<file path="src/rtl/spi_pkg.sv">
`default_nettype none
// +--------------------------------------------------------------------+
// | spi_pkg : shared defaults and FSM encodings for the SPI TX queue   |
// | Rev 1.0                                                            |
// +--------------------------------------------------------------------+
package spi_pkg;

   localparam int DEPTH_DEFAULT   = 8;
   localparam int TIMEOUT_DEFAULT = 255;

   localparam int STATE_W = 2;

   localparam logic [STATE_W-1:0] IDLE        = 2'd0;
   localparam logic [STATE_W-1:0] LOAD        = 2'd1;
   localparam logic [STATE_W-1:0] WAIT_ACCEPT = 2'd2;
   localparam logic [STATE_W-1:0] WAIT_DONE   = 2'd3;

endpackage
`default_nettype wire

</file>
<file path="src/rtl/sync_fifo_8bit.sv">
`default_nettype none
// +--------------------------------------------------------------------+
// | sync_fifo_8bit : circular byte buffer with occupancy count         |
// | Rev 1.0                                                            |
// +--------------------------------------------------------------------+
module sync_fifo_8bit
   import spi_pkg::*;
#(
   parameter int DEPTH = DEPTH_DEFAULT
) (
   input  logic                   clk,
   input  logic                   clr_n,
   input  logic                   push,
   input  logic [7:0]             push_data,
   input  logic                   pop,
   output logic [7:0]             head,
   output logic                   full,
   output logic                   empty,
   output logic [$clog2(DEPTH):0] level
);

   localparam int AW = $clog2(DEPTH);
   localparam int LW = AW + 1;

   logic [7:0]    mem [DEPTH];
   logic [AW-1:0] wr_ptr;
   logic [AW-1:0] rd_ptr;
   logic          push_ok;
   logic          pop_ok;

   // Fullness is judged before any same-cycle pop, so a push into a full
   // queue is rejected even while the head is leaving.
   assign full    = (level == LW'(DEPTH));
   assign empty   = (level == '0);
   assign push_ok = push && !full;
   assign pop_ok  = pop && !empty;
   assign head    = mem[rd_ptr];

   always_ff @(posedge clk) begin
      if (push_ok) begin
         mem[wr_ptr] <= push_data;
      end
   end

   always_ff @(posedge clk) begin
      if (!clr_n) begin
         wr_ptr <= '0;
         rd_ptr <= '0;
         level  <= '0;
      end else begin
         if (push_ok) begin
            wr_ptr <= wr_ptr + 1'b1;
         end
         if (pop_ok) begin
            rd_ptr <= rd_ptr + 1'b1;
         end
         case ({push_ok, pop_ok})
            2'b10:   level <= level + 1'b1;
            2'b01:   level <= level - 1'b1;
            default: level <= level;
         endcase
      end
   end

endmodule
`default_nettype wire

</file>
<file path="src/rtl/spi_tx_queue.sv">
`default_nettype none
// +--------------------------------------------------------------------+
// | spi_tx_queue : byte queue feeding an SPI sender with accept timeout|
// | Rev 1.0                                                            |
// +--------------------------------------------------------------------+
module spi_tx_queue
   import spi_pkg::*;
#(
   parameter int DEPTH   = DEPTH_DEFAULT,
   parameter int TIMEOUT = TIMEOUT_DEFAULT
) (
   input  logic                   CLK,
   input  logic                   CLR,
   input  logic                   PUSH,
   input  logic [7:0]             PUSH_DATA,
   input  logic                   CLEAR_ERR,
   input  logic                   SENDER_EMPTY,
   output logic                   FULL,
   output logic                   EMPTY,
   output logic [$clog2(DEPTH):0] LEVEL,
   output logic                   WRITE,
   output logic [7:0]             INCOMING_DATA,
   output logic                   BUSY,
   output logic                   OVERFLOW,
   output logic                   TIMEOUT_ERR
);

   localparam int CW = $clog2(TIMEOUT + 1);

   logic [STATE_W-1:0] state;
   logic [STATE_W-1:0] state_nxt;
   logic [CW-1:0]      wait_cnt;
   logic [7:0]         head;
   logic               timeout_hit;

   sync_fifo_8bit #(
      .DEPTH     (DEPTH)
   ) u_fifo (
      .clk       (CLK),
      .clr_n     (CLR),
      .push      (PUSH),
      .push_data (PUSH_DATA),
      .pop       (WRITE),
      .head      (head),
      .full      (FULL),
      .empty     (EMPTY),
      .level     (LEVEL)
   );

   assign WRITE = (state == LOAD);
   assign BUSY  = (state != IDLE);

   // Fires on the edge that would bring the counter to TIMEOUT.
   assign timeout_hit = (state == WAIT_ACCEPT) && SENDER_EMPTY
                        && (wait_cnt == CW'(TIMEOUT - 1));

   always_comb begin
      state_nxt = state;
      case (state)
         IDLE: begin
            if (!EMPTY && SENDER_EMPTY) begin
               state_nxt = LOAD;
            end
         end
         LOAD: begin
            state_nxt = WAIT_ACCEPT;
         end
         WAIT_ACCEPT: begin
            if (!SENDER_EMPTY) begin
               state_nxt = WAIT_DONE;
            end else if (timeout_hit) begin
               state_nxt = IDLE;
            end
         end
         WAIT_DONE: begin
            if (SENDER_EMPTY) begin
               state_nxt = IDLE;
            end
         end
         default: begin
            state_nxt = IDLE;
         end
      endcase
   end

   always_ff @(posedge CLK) begin
      if (!CLR) begin
         state         <= IDLE;
         wait_cnt      <= '0;
         INCOMING_DATA <= 8'h00;
         OVERFLOW      <= 1'b0;
         TIMEOUT_ERR   <= 1'b0;
      end else begin
         state <= state_nxt;
         if (state_nxt == LOAD) begin
            INCOMING_DATA <= head;
         end
         if (state == LOAD) begin
            wait_cnt <= '0;
         end else if (state == WAIT_ACCEPT) begin
            wait_cnt <= wait_cnt + 1'b1;
         end
         // A set event in the same cycle as CLEAR_ERR keeps the flag high.
         OVERFLOW    <= (PUSH && FULL) || (OVERFLOW && !CLEAR_ERR);
         TIMEOUT_ERR <= timeout_hit || (TIMEOUT_ERR && !CLEAR_ERR);
      end
   end

endmodule
`default_nettype wire

</file>
<file path="config.mk">
export PLATFORM = asap7
export DESIGN_NAME = spi_tx_queue
export DESIGN_NICKNAME = d
export VERILOG_FILES = /design/src/rtl/spi_pkg.sv /design/src/rtl/sync_fifo_8bit.sv /design/src/rtl/spi_tx_queue.sv
export SDC_FILE = /design/constraint.sdc
export NUM_CORES = 1
export LEC_CHECK = 0
export BUFFER_PORTS_ARGS = -buffer_cell BUFx2_ASAP7_75t_R
export CORE_AREA = 1.2 1.2 11.6 11.8
export CORNER = BC
export CTS_BUF_LIST = BUFx16f_ASAP7_75t_R
export CTS_CLUSTER_DIAMETER = 30
export DETAILED_ROUTE_END_ITERATION = 12
export DIE_AREA = 0 0 12.8 13
export PLACE_DENSITY = 0.89
export SLEW_MARGIN = 20
export SYNTH_ARGS = -nofsm -noshare
export SYNTH_HDL_FRONTEND = slang
export SYNTH_SLANG_ARGS = --single-unit
export TNS_END_PERCENT = 1
</file>
<file path="constraint.sdc">
# times in ps, capacitances in fF
create_clock -name CLK -period 280 [get_ports CLK]
set_clock_uncertainty 20 [all_clocks]
set_input_delay 42 -clock CLK [delete_from_list [all_inputs] [get_ports CLK]]
set_output_delay 42 -clock CLK [all_outputs]
set_load 2 [all_outputs]
</file>
; ---- Word level (Yosys, flattened, before mapping)
; Memory sizes are Yosys's and may differ from the RTL's. A register that Yosys moved wholly into a read port is not among the register bits.
; Cells that the tools add are included.
; Widths: inputs -> output; s select.
[classes]
add_sub_neg = 5
n_eq_ne = 8
mux = 8
n_bitwise = 1
reduce_logical = 19
[op_table]
columns = cell, n
row1 = $add 8x1->8 const B, 1
row2 = $eq 8x8->1 const B, 1
row3 = $logic_and 1x1->1, 8
row4 = $mux 2, 4
row5 = $pmux 2 s4, 1
row6 = $pmux 4 s2, 1
row7 = $add 3x1->3 const B, 2
row8 = $eq 2x1->1 const B, 3
row9 = $eq 2x2->1 const B, 3
row10 = $add 4x1->4 const B, 1
row11 = $eq 4x4->1 const B, 1
row12 = $logic_not 1->1, 4
row13 = $logic_not 4->1, 1
row14 = $reduce_bool 2->1, 2
row15 = $sub 4x1->4 const B, 1
row16 = $logic_not 2->1, 1
row17 = $logic_or 1x1->1, 2
row18 = $mux 1, 2
row19 = $reduce_or 2->1, 1
row20 = $not 1->1, 1
[totals]
register_bits = 22
ramBits = 64
in_bits = 13
output_inout_bits = 18
word_cells = 49
memories = 1
[mem_list]
columns = name, depth, width, read_ports, rd_ports_with_merged_regs, wr, line
row1 = u_fifo.mem, 8, 8, 1, 1, 1, sync_fifo_8bit.sv:25  ; logic [7:0] mem [DEPTH];

; ---- Longest topological paths before layout
; Gate-level depths: netlist (run 1).
[logic_depth]
word_depth = 7
ltp_mapped = 10
ltp_nobuf = 10

; ---- Hierarchy
; From an unflattened synthesis (run 1), not the netlist that was laid out.
[hier_totals]
cells_unflattened = 526
hier_area_um2 = 68.613
[by_module_without_submodules]
columns = module, instances, cells_each, area_per_inst_um2, seq_area_each_um2
row1 = sync_fifo_8bit, 1, 422, 55.040, 22.453
row2 = spi_tx_queue, 1, 104, 13.574, 5.832

; ---- Worst setup path after synthesis (run 1)
; OpenSTA, ideal clock, no wires.
[synth_path]
path_type = reg-to-reg
startpoint = reg u_fifo.level[2]
endpoint = reg u_fifo.level[1]
setup_time_ps = 15.2
t_arrival_ps = 215.8
required_time_ps = 244.8
setup_slack_ps = 29.0
path_stages_with_launch = 9
path_buffers = 0
period_less_slack_ps = 251.0
cell_sequence = DFFHQNx1 NAND3x2 OR2x6 INVx5 OR3x2 NOR2x1 FAx1 NAND2x1 OA211x2
[synth_via]
elab_chain_len = 5
word_cells_on_any_way = 10
cone_classes = eq/ne: 3 / mux: 1 / reduce/logical: 6
[synth_rtl]
columns = item, line
row1 = "start, declared", sync_fifo_8bit.sv:19  ; output logic [$clog2(DEPTH):0] level
row2 = "start signal, assigned", sync_fifo_8bit.sv:58  ; 2'b10: level <= level + 1'b1;
row3 = "start signal, assigned", sync_fifo_8bit.sv:59  ; 2'b01: level <= level - 1'b1;
row4 = "start signal, assigned", sync_fifo_8bit.sv:60  ; default: level <= level;
row5 = $logic_not 4->1 *, sync_fifo_8bit.sv:34  ; assign empty = (level == '0);
row6 = net EMPTY, spi_tx_queue.sv:19  ; output logic EMPTY,
row7 = $logic_not 1->1 *, sync_fifo_8bit.sv:36  ; assign pop_ok = pop && !empty;
row8 = $logic_and 1x1->1 *, sync_fifo_8bit.sv:36
row9 = $eq 2x1->1 or $eq 2x2->1 (tied branches), sync_fifo_8bit.sv:57  ; case ({push_ok, pop_ok})
row10 = $pmux 4 s2 or $reduce_bool 2->1 (tied branches), n/a
; The timed path passes the listed nets; every way through them passes the cells marked *.
; A chain may end at the register's enable or synchronous reset.

; ---- Final worst setup path (run 1)
[layout_path]
startpoint = reg u_fifo.level[2]
endpoint = reg u_fifo.level[1]
[layout_via]
elab_chain_len = 5
word_cells_on_any_way = 10
cone_classes = eq/ne: 3 / mux: 1 / reduce/logical: 6
[layout_rtl]
columns = item, line
row1 = $eq 4x4->1 or $logic_not 4->1 (tied branches), "sync_fifo_8bit.sv:33, sync_fifo_8bit.sv:34"
row2 = $logic_not 1->1 (on tied branches), "sync_fifo_8bit.sv:35, sync_fifo_8bit.sv:36"
row3 = $logic_and 1x1->1 (on tied branches), "sync_fifo_8bit.sv:35, sync_fifo_8bit.sv:36"
row4 = $eq 2x1->1 or $eq 2x2->1 (tied branches), sync_fifo_8bit.sv:57
row5 = $pmux 4 s2 or $reduce_bool 2->1 (tied branches), n/a
; Several ways; a longest one is shown, not always the timed one.

==> run_results.csv, run 1 <==
group,metric,value,unit
outcome,status,"complete, no violations",
power,p_per_area,22400,nW/um2
sta,rsz0062_at_grt,"no",
setup_path,worstPathCellList,"NAND3x2, OR2x6, INVx5, OR3x2, NOR2x1, FAx1, NAND2x1, OA211x2",
floorplanning,std_cell_rows,38,
global_route,grt_max_degree,37,
floorplanning,core_area,106,um2
clock_network,cts_buffers,9,
detailed_routing,vias_per_cell,7.28,
clock_network,cts_setup_buffers,0,
clock_network,cts_sinks,94,
synthesis,syn-cell-area,62.5,um2
setup_path,start_kind,"flop",
detailed_routing,drt_iter0_drc,169,
clock_network,cts_tree,"done",
floorplanning,initial_core_util,0.591,
detailed_routing,totalWireLength,1140,um
global_route,gr-total-overflow,0,
detailed_routing,drc,0,
setup_path,worst_ep_required_time,288,ps
setup_path,crit_fanout,6,
setup_path,path_buf_inv,1,
detailed_routing,num_vias,4156,
sta,post-route-period-util,0.935,
flow_run,maxCapViolations,0,
setup_path,critical_path.max_stage_delay,53,ps
synthesis,avgSynthCellArea,0.134,um2
global_route,grt_pass1_wl,1850,um
sta,tightest_slew,99.7,ps
cells_and_area,layout_common_cells,"DFFHQNx1 (94), NAND2x1 (72), NOR2x1 (47)",
cells_and_area,final_common_cell,"DFFHQNx1",
power,p_leak,43.1,nW
floorplanning,dieArea,166,um2
clock_network,ctsHoldBuffers,0,
detailed_routing,antenna_left,0,
sta,fin_crit,262,ps
setup_path,arrival,270,ps
cells_and_area,diodes,0,
place,port_buffers,30,
floorplanning,fp.dieH,13,um
clock_network,cts_buffer_depth,2,
synthesis,synth_compound_area_frac,0.212,
cells_and_area,fin_util,0.649,
cells_and_area,seq_area,27.4,um2
place,dp_hpwl,743,um
sta,hold_violations,0,
synthesis,yosys_warnings,1,
detailed_routing,firstDrtPassIters,4,
clock_network,clk_pin_slew,9,ps
sta,slew_violations,0,
sta,setup_viol,0,
floorplanning,die_x,12.8,um
clock_network,ctsResizeCount,0,
worst_hold_path,hp-class,"primary input to flop",
clock_network,clockRootBuffer,"BUFx16f",
worst_hold_path,holdPathStages,3,
synthesis,synth_nets,481,
place,detailedPlace.worstSlack,14.7,ps
synthesis,ys_ff_latch,94,
sta,relSlewSlack,0.689,
cells_and_area,drive_above_1_share,0.261,
cells_and_area,multi_input_area,30.9,um2
clock_network,cts.htree.levels,3,
power,p_total,1.54,mW
place,post_dp_cell_area,65.4,um2
detailed_routing,post_drt_wl_per_cell,2.00,um
floorplanning,io_pins,31,
cells_and_area,fillers,495,
cells_and_area,nNetsFinal,504,
setup_path,ff2ff_path_depth,8,
synthesis,synth_comb_area_leader,"simple AND/OR/NAND/NOR gates",
clock_network,clock_latency,38,ps
place,place_congestion,0.552,
synthesis,synth_xor_area_frac,0.0135,
setup_path,slowest_stage,"DFFHQNx1",
global_route,grt_pass1_vias,3921,
global_route,grtUsageTotal,0.0857,
setup_path,cp-startpoint,"u_fifo.level[2]$_SDFFE_PN0P_",
synthesis,netlist_instances,467,
power,peakVddDrop,7.54,mV
synthesis,yosys.area_share.simple,0.266,
setup_path,worst-path-stages,8,
synthesis,synth_cell_types,35,
setup_path,crit_type,"flop to flop",
setup_path,worstReg2RegStart,"u_fifo.level[2]$_SDFFE_PN0P_",
sta,setup_ws,18.3,ps
setup_path,path_delay_family,"simple AND/OR/NAND/NOR gates",
cells_and_area,area_growth,9.84,%
setup_path,rrSetupSlack,18,ps
cells_and_area,design_area,68.7,um2
sta,fmax,3820,MHz
synthesis,ys_seq_area_frac,0.438,
worst_hold_path,worstHoldStart,"CLEAR_ERR",
setup_path,end_kind,"flop",
sta,tns,0,ps
synthesis,synthAdderAreaFrac,0.00326,
logic make-up (layout without fill, tap and decap cells):
group                      after synthesis  in the layout
and+or+nand+nor                        182            182
AOI/OAI and AO/OA                      120            120
DFF                                     94             94
buffers and inverters                   65             93
xor gates and xnor gates                 5              5
adders and majority gates                1              1
cells in the mapped netlist (all sizes together):
cell type	instances	area, um2
AND2	17	1.55
AND3	15	1.31
AND4	8	0.846
AO21	47	4.14
AO22	1	0.131
AO33	8	1.17
AOI21	8	0.933
AOI211	8	1.40
BUF	27	2.46
DFFHQN	94	27.4
FA	1	0.204
INV	38	1.74
NAND2	72	6.30
NAND3	1	0.292
NOR2	47	4.11
OA21	26	2.65
OA211	11	1.28
OAI21	3	0.350
OAI22	8	1.17
OR2	4	0.437
OR3	8	0.729
OR4	7	0.714
OR5	3	0.350
XNOR2	3	0.525
XOR2	2	0.321
path summary, 6_finish.rpt:
path | endpoint
max reg2reg | u_fifo.level[1]$_SDFFE_PN0P_
max | u_fifo.level[1]$_SDFFE_PN0P_
min | TIMEOUT_ERR$_SDFF_PN0_
min reg2reg | INCOMING_DATA[4]$_SDFFE_PN0P_
registers in the layout (all words and copies together) (netlist names):
register,count
u_fifo.mem,64
INCOMING_DATA,8
wait_cnt,8
u_fifo.level,4
u_fifo.rd_ptr,3
u_fifo.wr_ptr,3
state,2
OVERFLOW,1
TIMEOUT_ERR,1
routing by layer:
layer,share of wire,wire length [um],GRT usage
M7,0,0,0
M6,0,0,0
M5,0.037,42,0.0314
M4,0.081,93,0.0157
M3,0.52,595,0.181
M2,0.36,412,0.188
power by group:
part / leakage (nW) / switching (mW) / internal [mW]
Combinational: 25.8 / 0.150 / 0.166
Sequential: 14.1 / 0.0693 / 0.644
Clock: 3.18 / 0.206 / 0.301
Total: 43.1 / 0.426 / 1.11
worst register-to-register path, stage delays in order (launching register included):
cell,delay [ps]
DFFHQNx1,53
NAND3x2,30
OR2x6,25
INVx5,5
OR3x2,33
NOR2x1,14
FAx1,38
NAND2x1,14
OA211x2,20
layout make-up:
type | instances | area share
timing repair buffer | 39 | 0.0450
multi-input combinational | 308 | 0.450
inverter | 38 | 0.0253
clock inverter | 7 | 0.00616
sequential | 94 | 0.399
tap | 76 | 0.0323
clock buffer | 9 | 0.0420
per-stage QoR:
stage | cells | hold WS (ps)
2_1_floorplan | 467 | 14.4
3_3_place_gp | 555 | 15.3
3_5_place_dp | 555 | 15.7
4_1_cts | 571 | 4.98
5_1_grt | 571 | 4.93
6_report | 571 | 5.91
No activity file was read; power rests on OpenSTA's default activity.
==> inputs of run 2 (changes only) <==
--- a/config.mk
+++ b/config.mk
@@ -5,14 +5,15 @@
 export SDC_FILE = /design/constraint.sdc
 export NUM_CORES = 1
 export LEC_CHECK = 0
+export ABC_AREA = 1
 export BUFFER_PORTS_ARGS = -buffer_cell BUFx2_ASAP7_75t_R
-export CORE_AREA = 1.2 1.2 11.6 11.8
+export CORE_AREA = 1.2 1.2 12 12.2
 export CORNER = BC
 export CTS_BUF_LIST = BUFx16f_ASAP7_75t_R
 export CTS_CLUSTER_DIAMETER = 30
 export DETAILED_ROUTE_END_ITERATION = 12
-export DIE_AREA = 0 0 12.8 13
-export PLACE_DENSITY = 0.89
+export DIE_AREA = 0 0 13.2 13.4
+export PLACE_DENSITY = 0.91
 export SLEW_MARGIN = 20
 export SYNTH_ARGS = -nofsm -noshare
 export SYNTH_HDL_FRONTEND = slang
==> constraint.sdc (replaced) <==
# times in ps, capacitances in fF
create_clock -name CLK -period 310 [get_ports CLK]
set_clock_uncertainty 20 [all_clocks]
set_input_delay 46.5 -clock CLK [delete_from_list [all_inputs] [get_ports CLK]]
set_output_delay 46.5 -clock CLK [all_outputs]
set_load 2 [all_outputs]
==> run_results.csv, run 2 <==
group,metric,value,unit
floorplanning,fp.dieH,13.4,um
detailed_routing,firstDrtPassIters,2,
clock_network,clk_pin_slew,10,ps
setup_path,worstPathCellList,"INVx1, NOR2x1, OAI21x1, NOR2x1, FAx1, XOR2x2, OAI21x1, OA21x2, NOR2x1",
power,p_per_area,19400,nW/um2
synthesis,yosys.area_share.simple,0.224,
clock_network,cts_setup_buffers,0,
clock_network,ctsResizeCount,0,
synthesis,yosys.area.top_type,"DFFHQNx1",
power,peakVddDrop,13.1,mV
synthesis,ys_ff_latch,94,
worst_hold_path,holdPathStages,2,
place,port_buffers,30,
sta,fin_crit,249,ps
synthesis,synth_cell_types,24,
sta,tns,0,ps
cells_and_area,fin_util,0.659,
floorplanning,io_pins,31,
setup_path,critical_path.max_stage_delay,51,ps
detailed_routing,drc,0,
floorplanning,dieArea,177,um2
setup_path,worst_ep_required_time,317,ps
clock_network,cts.htree.levels,3,
worst_hold_path,whs_endpoint,"u_fifo.mem[3][0]$_DFFE_PP_",
global_route,grt_pass1_wl,2040,um
synthesis,avgSynthCellArea,0.129,um2
setup_path,path_buf_inv,1,
place,place_congestion,0.551,
synthesis,synth_area_leaders,"DFFHQNx1 (39%), OAI21x1 (16%), NOR2x1 (11%), AO21x1 (7.0%), AOI21x1 (6.0%)",
sta,hold_violations,0,
synthesis,syn-cell-area,69.9,um2
setup_path,ff2ff_path_depth,9,
detailed_routing,totalWireLength,1220,um
cells_and_area,final_common_cell,"OAI21x1",
sta,post-route-period-util,0.803,
floorplanning,initial_core_util,0.602,
setup_path,r2r_end,"u_fifo.level[2]$_SDFFE_PN0P_",
cells_and_area,layout_common_cells,"OAI21x1 (95), DFFHQNx1 (94), NOR2x1 (87)",
synthesis,synth_common_cells,"OAI21x1 (95), DFFHQNx1 (94), NOR2x1 (87), AO21x1 (56), INVx1 (45)",
clock_network,clockRootBuffer,"BUFx16f",
synthesis,yosys.area.top_type_share,0.392,
clock_network,ctsHoldBuffers,0,
cells_and_area,largestRegisters,"u_fifo.mem (64), INCOMING_DATA (8), wait_cnt (8)",
synthesis,synth_compound_area_frac,0.318,
flow_run,maxCapViolations,0,
power,p_leak,44.9,nW
setup_path,path_common_cell,"NOR2x1",
cells_and_area,largest-register,"u_fifo.mem",
synthesis,netlist_instances,541,
sta,tightest_slew,135,ps
setup_path,crit_type,"flop to flop",
synthesis,synth_flop_cell,"DFFHQNx1",
synthesis,synth_comb_area_leader,"compound AO/OA/AOI/OAI gates",
global_route,grtUsageTotal,0.0879,
detailed_routing,vias_per_cell,7.03,
clock_network,cts_buffer_depth,2,
worst_hold_path,hp-class,"primary input to flop",
sta,rsz0062_at_grt,"no",
detailed_routing,post_drt_wl_per_cell,1.88,um
setup_path,slowest_stage,"DFFHQNx1",
clock_network,cts_tree,"done",
setup_path,path_delay_family,"flip-flops",
synthesis,synth_xor_area_frac,0.00459,
sta,slew_violations,0,
synthesis,yosys_warnings,1,
setup_path,rrSetupSlack,61,ps
global_route,grt_pass1_vias,4346,
sta,relSlewSlack,0.578,
worst_hold_path,worstHoldStart,"PUSH_DATA[0]",
synthesis,ys_seq_area_frac,0.392,
floorplanning,core_area,116,um2
detailed_routing,num_vias,4558,
setup_path,crit_fanout,6,
clock_network,clock_latency,38,ps
synthesis,async_reset_ff_frac,0,
detailed_routing,antenna_left,0,
cells_and_area,largest_reg_flops,64,
setup_path,end_kind,"flop",
setup_path,arrival,256,ps
floorplanning,std_cell_rows,40,
global_route,gr-total-overflow,0,
clock_network,cts_sinks,94,
outcome,status,"complete, no violations",
synthesis,yosysMostFrequentCell,"OAI21x1",
synthesis,synthAdderAreaFrac,0.00292,
place,dp_hpwl,872,um
detailed_routing,drt_iter0_drc,83,
cells_and_area,drive_above_1_share,0.162,
synthesis,synth_nets,555,
power,p_total,1.48,mW
cells_and_area,fillers,537,
sta,fmax,4020,MHz
setup_path,worstReg2RegStart,"state[1]$_SDFF_PN0_",
setup_path,start_kind,"flop",
cells_and_area,diodes,0,
cells_and_area,area_growth,9.52,%
cells_and_area,nNetsFinal,578,
clock_network,cts_buffers,9,
sta,setup_viol,0,
global_route,grt_max_degree,35,
floorplanning,die_x,13.2,um
## run 2: worst max-delay path by stage
stage                              startpoint                      endpoint  slack (ps)  depth (start not counted)
final                     state[1]$_SDFF_PN0_  u_fifo.level[2]$_SDFFE_PN0P_          61                          9
after global routing      state[1]$_SDFF_PN0_  u_fifo.level[2]$_SDFFE_PN0P_          53                          9
after CTS                 state[1]$_SDFF_PN0_  u_fifo.level[2]$_SDFFE_PN0P_          63                          9
after detailed placement  state[1]$_SDFF_PN0_  u_fifo.level[2]$_SDFFE_PN0P_          60                          9
after global placement    state[1]$_SDFF_PN0_  u_fifo.level[2]$_SDFFE_PN0P_          68                          9
after floorplan           state[1]$_SDFF_PN0_  u_fifo.level[2]$_SDFFE_PN0P_          68                          9
## run 2: layer usage
layer	GRT usage	vias to the layer above	wire (um)
M7	0	-	0
M6	0	0	0
M5	0.0240	0	23
M4	0.0201	30	98
M3	0.188	225	635
M2	0.192	2479	461
M1	-	1824	-
## run 2: cell type report
class | instances | area [um2] | area share
multi-input cells | 376 | 38.4 | 0.501
clock buffers | 10 | 3.21 | 0.0419
inverters | 48 | 2.16 | 0.0282
well taps | 80 | 2.33 | 0.0305
repair buffers | 35 | 2.62 | 0.0343
flip-flops and latches | 94 | 27.4 | 0.358
clock inverters | 5 | 0.408 | 0.00534
## run 2: per-stage QoR
step	worst slack [ps]	hold slack (ps)	cells	instance area, um2
global placement	67.8	18.9	633	72.9
detailed placement	60.3	19.4	633	72.9
global route	53.2	3.16	648	76.5
floorplan	68.1	18.0	541	69.9
CTS	62.5	4.31	648	76.5
finish	61.2	5.23	648	76.5
## run 2: logic make-up after synthesis
| logic type | count (synthesis) |
|---|---|
| fa+ha+maj | 1 |
| buf+inv | 71 |
| xor+xnor | 2 |
| simple gates | 167 |
| compound gates | 206 |
| flops | 94 |
## run 2: power by group
group          switching [mW]  internal [mW]
sequential             0.0601          0.592
clock                   0.193          0.301
combinational           0.180          0.154
total                   0.433           1.05
==> inputs of run 3 (changes only) <==
--- a/config.mk
+++ b/config.mk
@@ -5,15 +5,15 @@
 export SDC_FILE = /design/constraint.sdc
 export NUM_CORES = 1
 export LEC_CHECK = 0
-export ABC_AREA = 1
+export ABC_AREA = 0
 export BUFFER_PORTS_ARGS = -buffer_cell BUFx2_ASAP7_75t_R
-export CORE_AREA = 1.2 1.2 12 12.2
+export CORE_AREA = 1.2 1.2 11.6 11.8
 export CORNER = BC
 export CTS_BUF_LIST = BUFx16f_ASAP7_75t_R
 export CTS_CLUSTER_DIAMETER = 30
 export DETAILED_ROUTE_END_ITERATION = 12
-export DIE_AREA = 0 0 13.2 13.4
-export PLACE_DENSITY = 0.91
+export DIE_AREA = 0 0 12.8 13
+export PLACE_DENSITY = 0.89
 export SLEW_MARGIN = 20
 export SYNTH_ARGS = -nofsm -noshare
 export SYNTH_HDL_FRONTEND = slang
==> constraint.sdc (replaced) <==
# times in ps, capacitances in fF
create_clock -name CLK -period 250 [get_ports CLK]
set_clock_uncertainty 20 [all_clocks]
set_input_delay 37.5 -clock CLK [delete_from_list [all_inputs] [get_ports CLK]]
set_output_delay 37.5 -clock CLK [all_outputs]
set_load 2 [all_outputs]
==> run_results.csv, run 3 (synthesis gave the netlist of run 1 again) <==
group,metric,value,unit
outcome,status,"complete, no violations",
sta,fin_crit,242,ps
clock_network,ctsResizeCount,0,
setup_path,end_kind,"flop",
cells_and_area,final_common_cell,"DFFHQNx1",
cells_and_area,nNetsFinal,512,
cells_and_area,largest_reg_flops,64,
detailed_routing,drt_iter0_drc,131,
global_route,grt_max_degree,32,
floorplanning,io_pins,31,
cells_and_area,largest-register,"u_fifo.mem",
detailed_routing,num_vias,4137,
cells_and_area,largestRegisters,"u_fifo.mem (64), INCOMING_DATA (8), wait_cnt (8)",
place,dp_hpwl,766,um
clock_network,clockRootBuffer,"BUFx16f",
sta,setup_ws,8.40,ps
place,detailedPlace.worstSlack,10.3,ps
global_route,grtUsageTotal,0.0896,
flow_run,maxCapViolations,0,
place,placed_cells,562,
cells_and_area,layout_common_cells,"DFFHQNx1 (93), NAND2x1 (72), NOR2x1 (47)",
cells_and_area,diodes,0,
sta,setup_viol,0,
sta,post-route-period-util,0.966,
setup_path,worst_ep_required_time,257,ps
floorplanning,dieArea,166,um2
sta,tns,0,ps
detailed_routing,vias_per_cell,7.15,
power,p_leak,44.6,nW
clock_network,cts_setup_buffers,0,
sta,tightest_slew,79.0,ps
cells_and_area,layout.cells.non_filler,579,
setup_path,crit_fanout,6,
clock_network,cts_buffers,9,
clock_network,ctsHoldBuffers,1,
sta,fmax,4140,MHz
clock_network,clock_latency,38,ps
setup_path,worstPathCellList,"NAND3x2, OR2x6, INVx5, OR3x2, NOR2x1, FAx1, AND4x2, OR3x1, AOI21x1",
sta,hold_violations,0,
setup_path,slowest_stage,"DFFHQNx1",
global_route,grt_pass1_vias,3910,
clock_network,cts.htree.levels,3,
power,peakVddDrop,8.75,mV
clock_network,cts_sinks,94,
sta,relSlewSlack,0.753,
worst_hold_path,hp-class,"primary input to flop",
floorplanning,core_area,106,um2
sta,rsz0062_at_grt,"no",
global_route,gr-total-overflow,0,
setup_path,arrival,248,ps
floorplanning,std_cell_rows,38,
detailed_routing,post_drt_wl_per_cell,2.01,um
detailed_routing,antenna_left,0,
detailed_routing,firstDrtPassIters,4,
sta,holdWs,3.36,ps
clock_network,cts_buffer_depth,2,
clock_network,clk_pin_slew,10,ps
sta,slew_violations,0,
global_route,grt_pass1_wl,1910,um
setup_path,crit_type,"flop to flop",
setup_path,start_kind,"flop",
floorplanning,initial_core_util,0.591,
power,p_per_area,25900,nW/um2
cells_and_area,fillers,492,
cells_and_area,drive_above_1_share,0.280,
detailed_routing,drc,0,
cells_and_area,area_growth,12.2,%
floorplanning,die_x,12.8,um
floorplanning,fp.dieH,13,um
setup_path,critical_path.max_stage_delay,47,ps
detailed_routing,totalWireLength,1170,um
place,port_buffers,30,
power,p_total,1.82,mW
place,place_congestion,0.588,
clock_network,cts_tree,"done",
## run 3: path summary, 6_finish.rpt
kind                                      start                             to  slack, ps  cells past startpoint
setup / recovery   u_fifo.level[1]$_SDFFE_PN0P_   u_fifo.level[2]$_SDFFE_PN0P_          8                      9
hold / removal                     PUSH_DATA[0]     u_fifo.mem[2][0]$_DFFE_PP_          3                      2
setup reg to reg   u_fifo.level[1]$_SDFFE_PN0P_   u_fifo.level[2]$_SDFFE_PN0P_          8                      9
hold reg to reg   INCOMING_DATA[6]$_SDFFE_PN0P_  INCOMING_DATA[6]$_SDFFE_PN0P_         16                      1
## run 3: worst max-delay path: cells and delay by family (launching register included)
family	cells	cell delay [ps]
DFF	1	47
AOI/OAI and AO/OA	1	10
adders and majority gates	1	19
buffers and inverters	1	4
and+or+nand+nor	6	128
## run 3: layout make-up
| cell class | instances | area [um2] | share of cell area |
|---|---|---|---|
| multi-input cells | 308 | 30.9 | 0.441 |
| inverters | 38 | 1.74 | 0.0247 |
| well taps | 76 | 2.22 | 0.0316 |
| clock inverters | 5 | 0.612 | 0.00873 |
| clock buffers | 11 | 3.53 | 0.0503 |
| flip-flops and latches | 94 | 27.4 | 0.391 |
| repair buffers | 47 | 3.72 | 0.0530 |
## run 3: per-layer routing
metal / wire length (um) / global-route usage / part of all wire / vias up
M7: 0 / 0 / 0 / -
M6: 0 / 0 / 0 / 0
M5: 44 / 0.0327 / 0.038 / 0
M4: 116 / 0.0205 / 0.10 / 44
M3: 589 / 0.183 / 0.51 / 269
M2: 414 / 0.200 / 0.36 / 2195
M1: - / - / - / 1629
## run 3: power breakdown
group          internal, mW  switching (mW)
combinational         0.190           0.172
clock                 0.410           0.246
sequential            0.721          0.0766
## run 3: through the flow
step	cell area [um2]	util
final	70.1	0.663
after floorplan	62.5	-
after global routing	70.1	0.663
after CTS	70.1	0.663
after detailed placement	65.9	0.623
after global placement	65.9	0.623
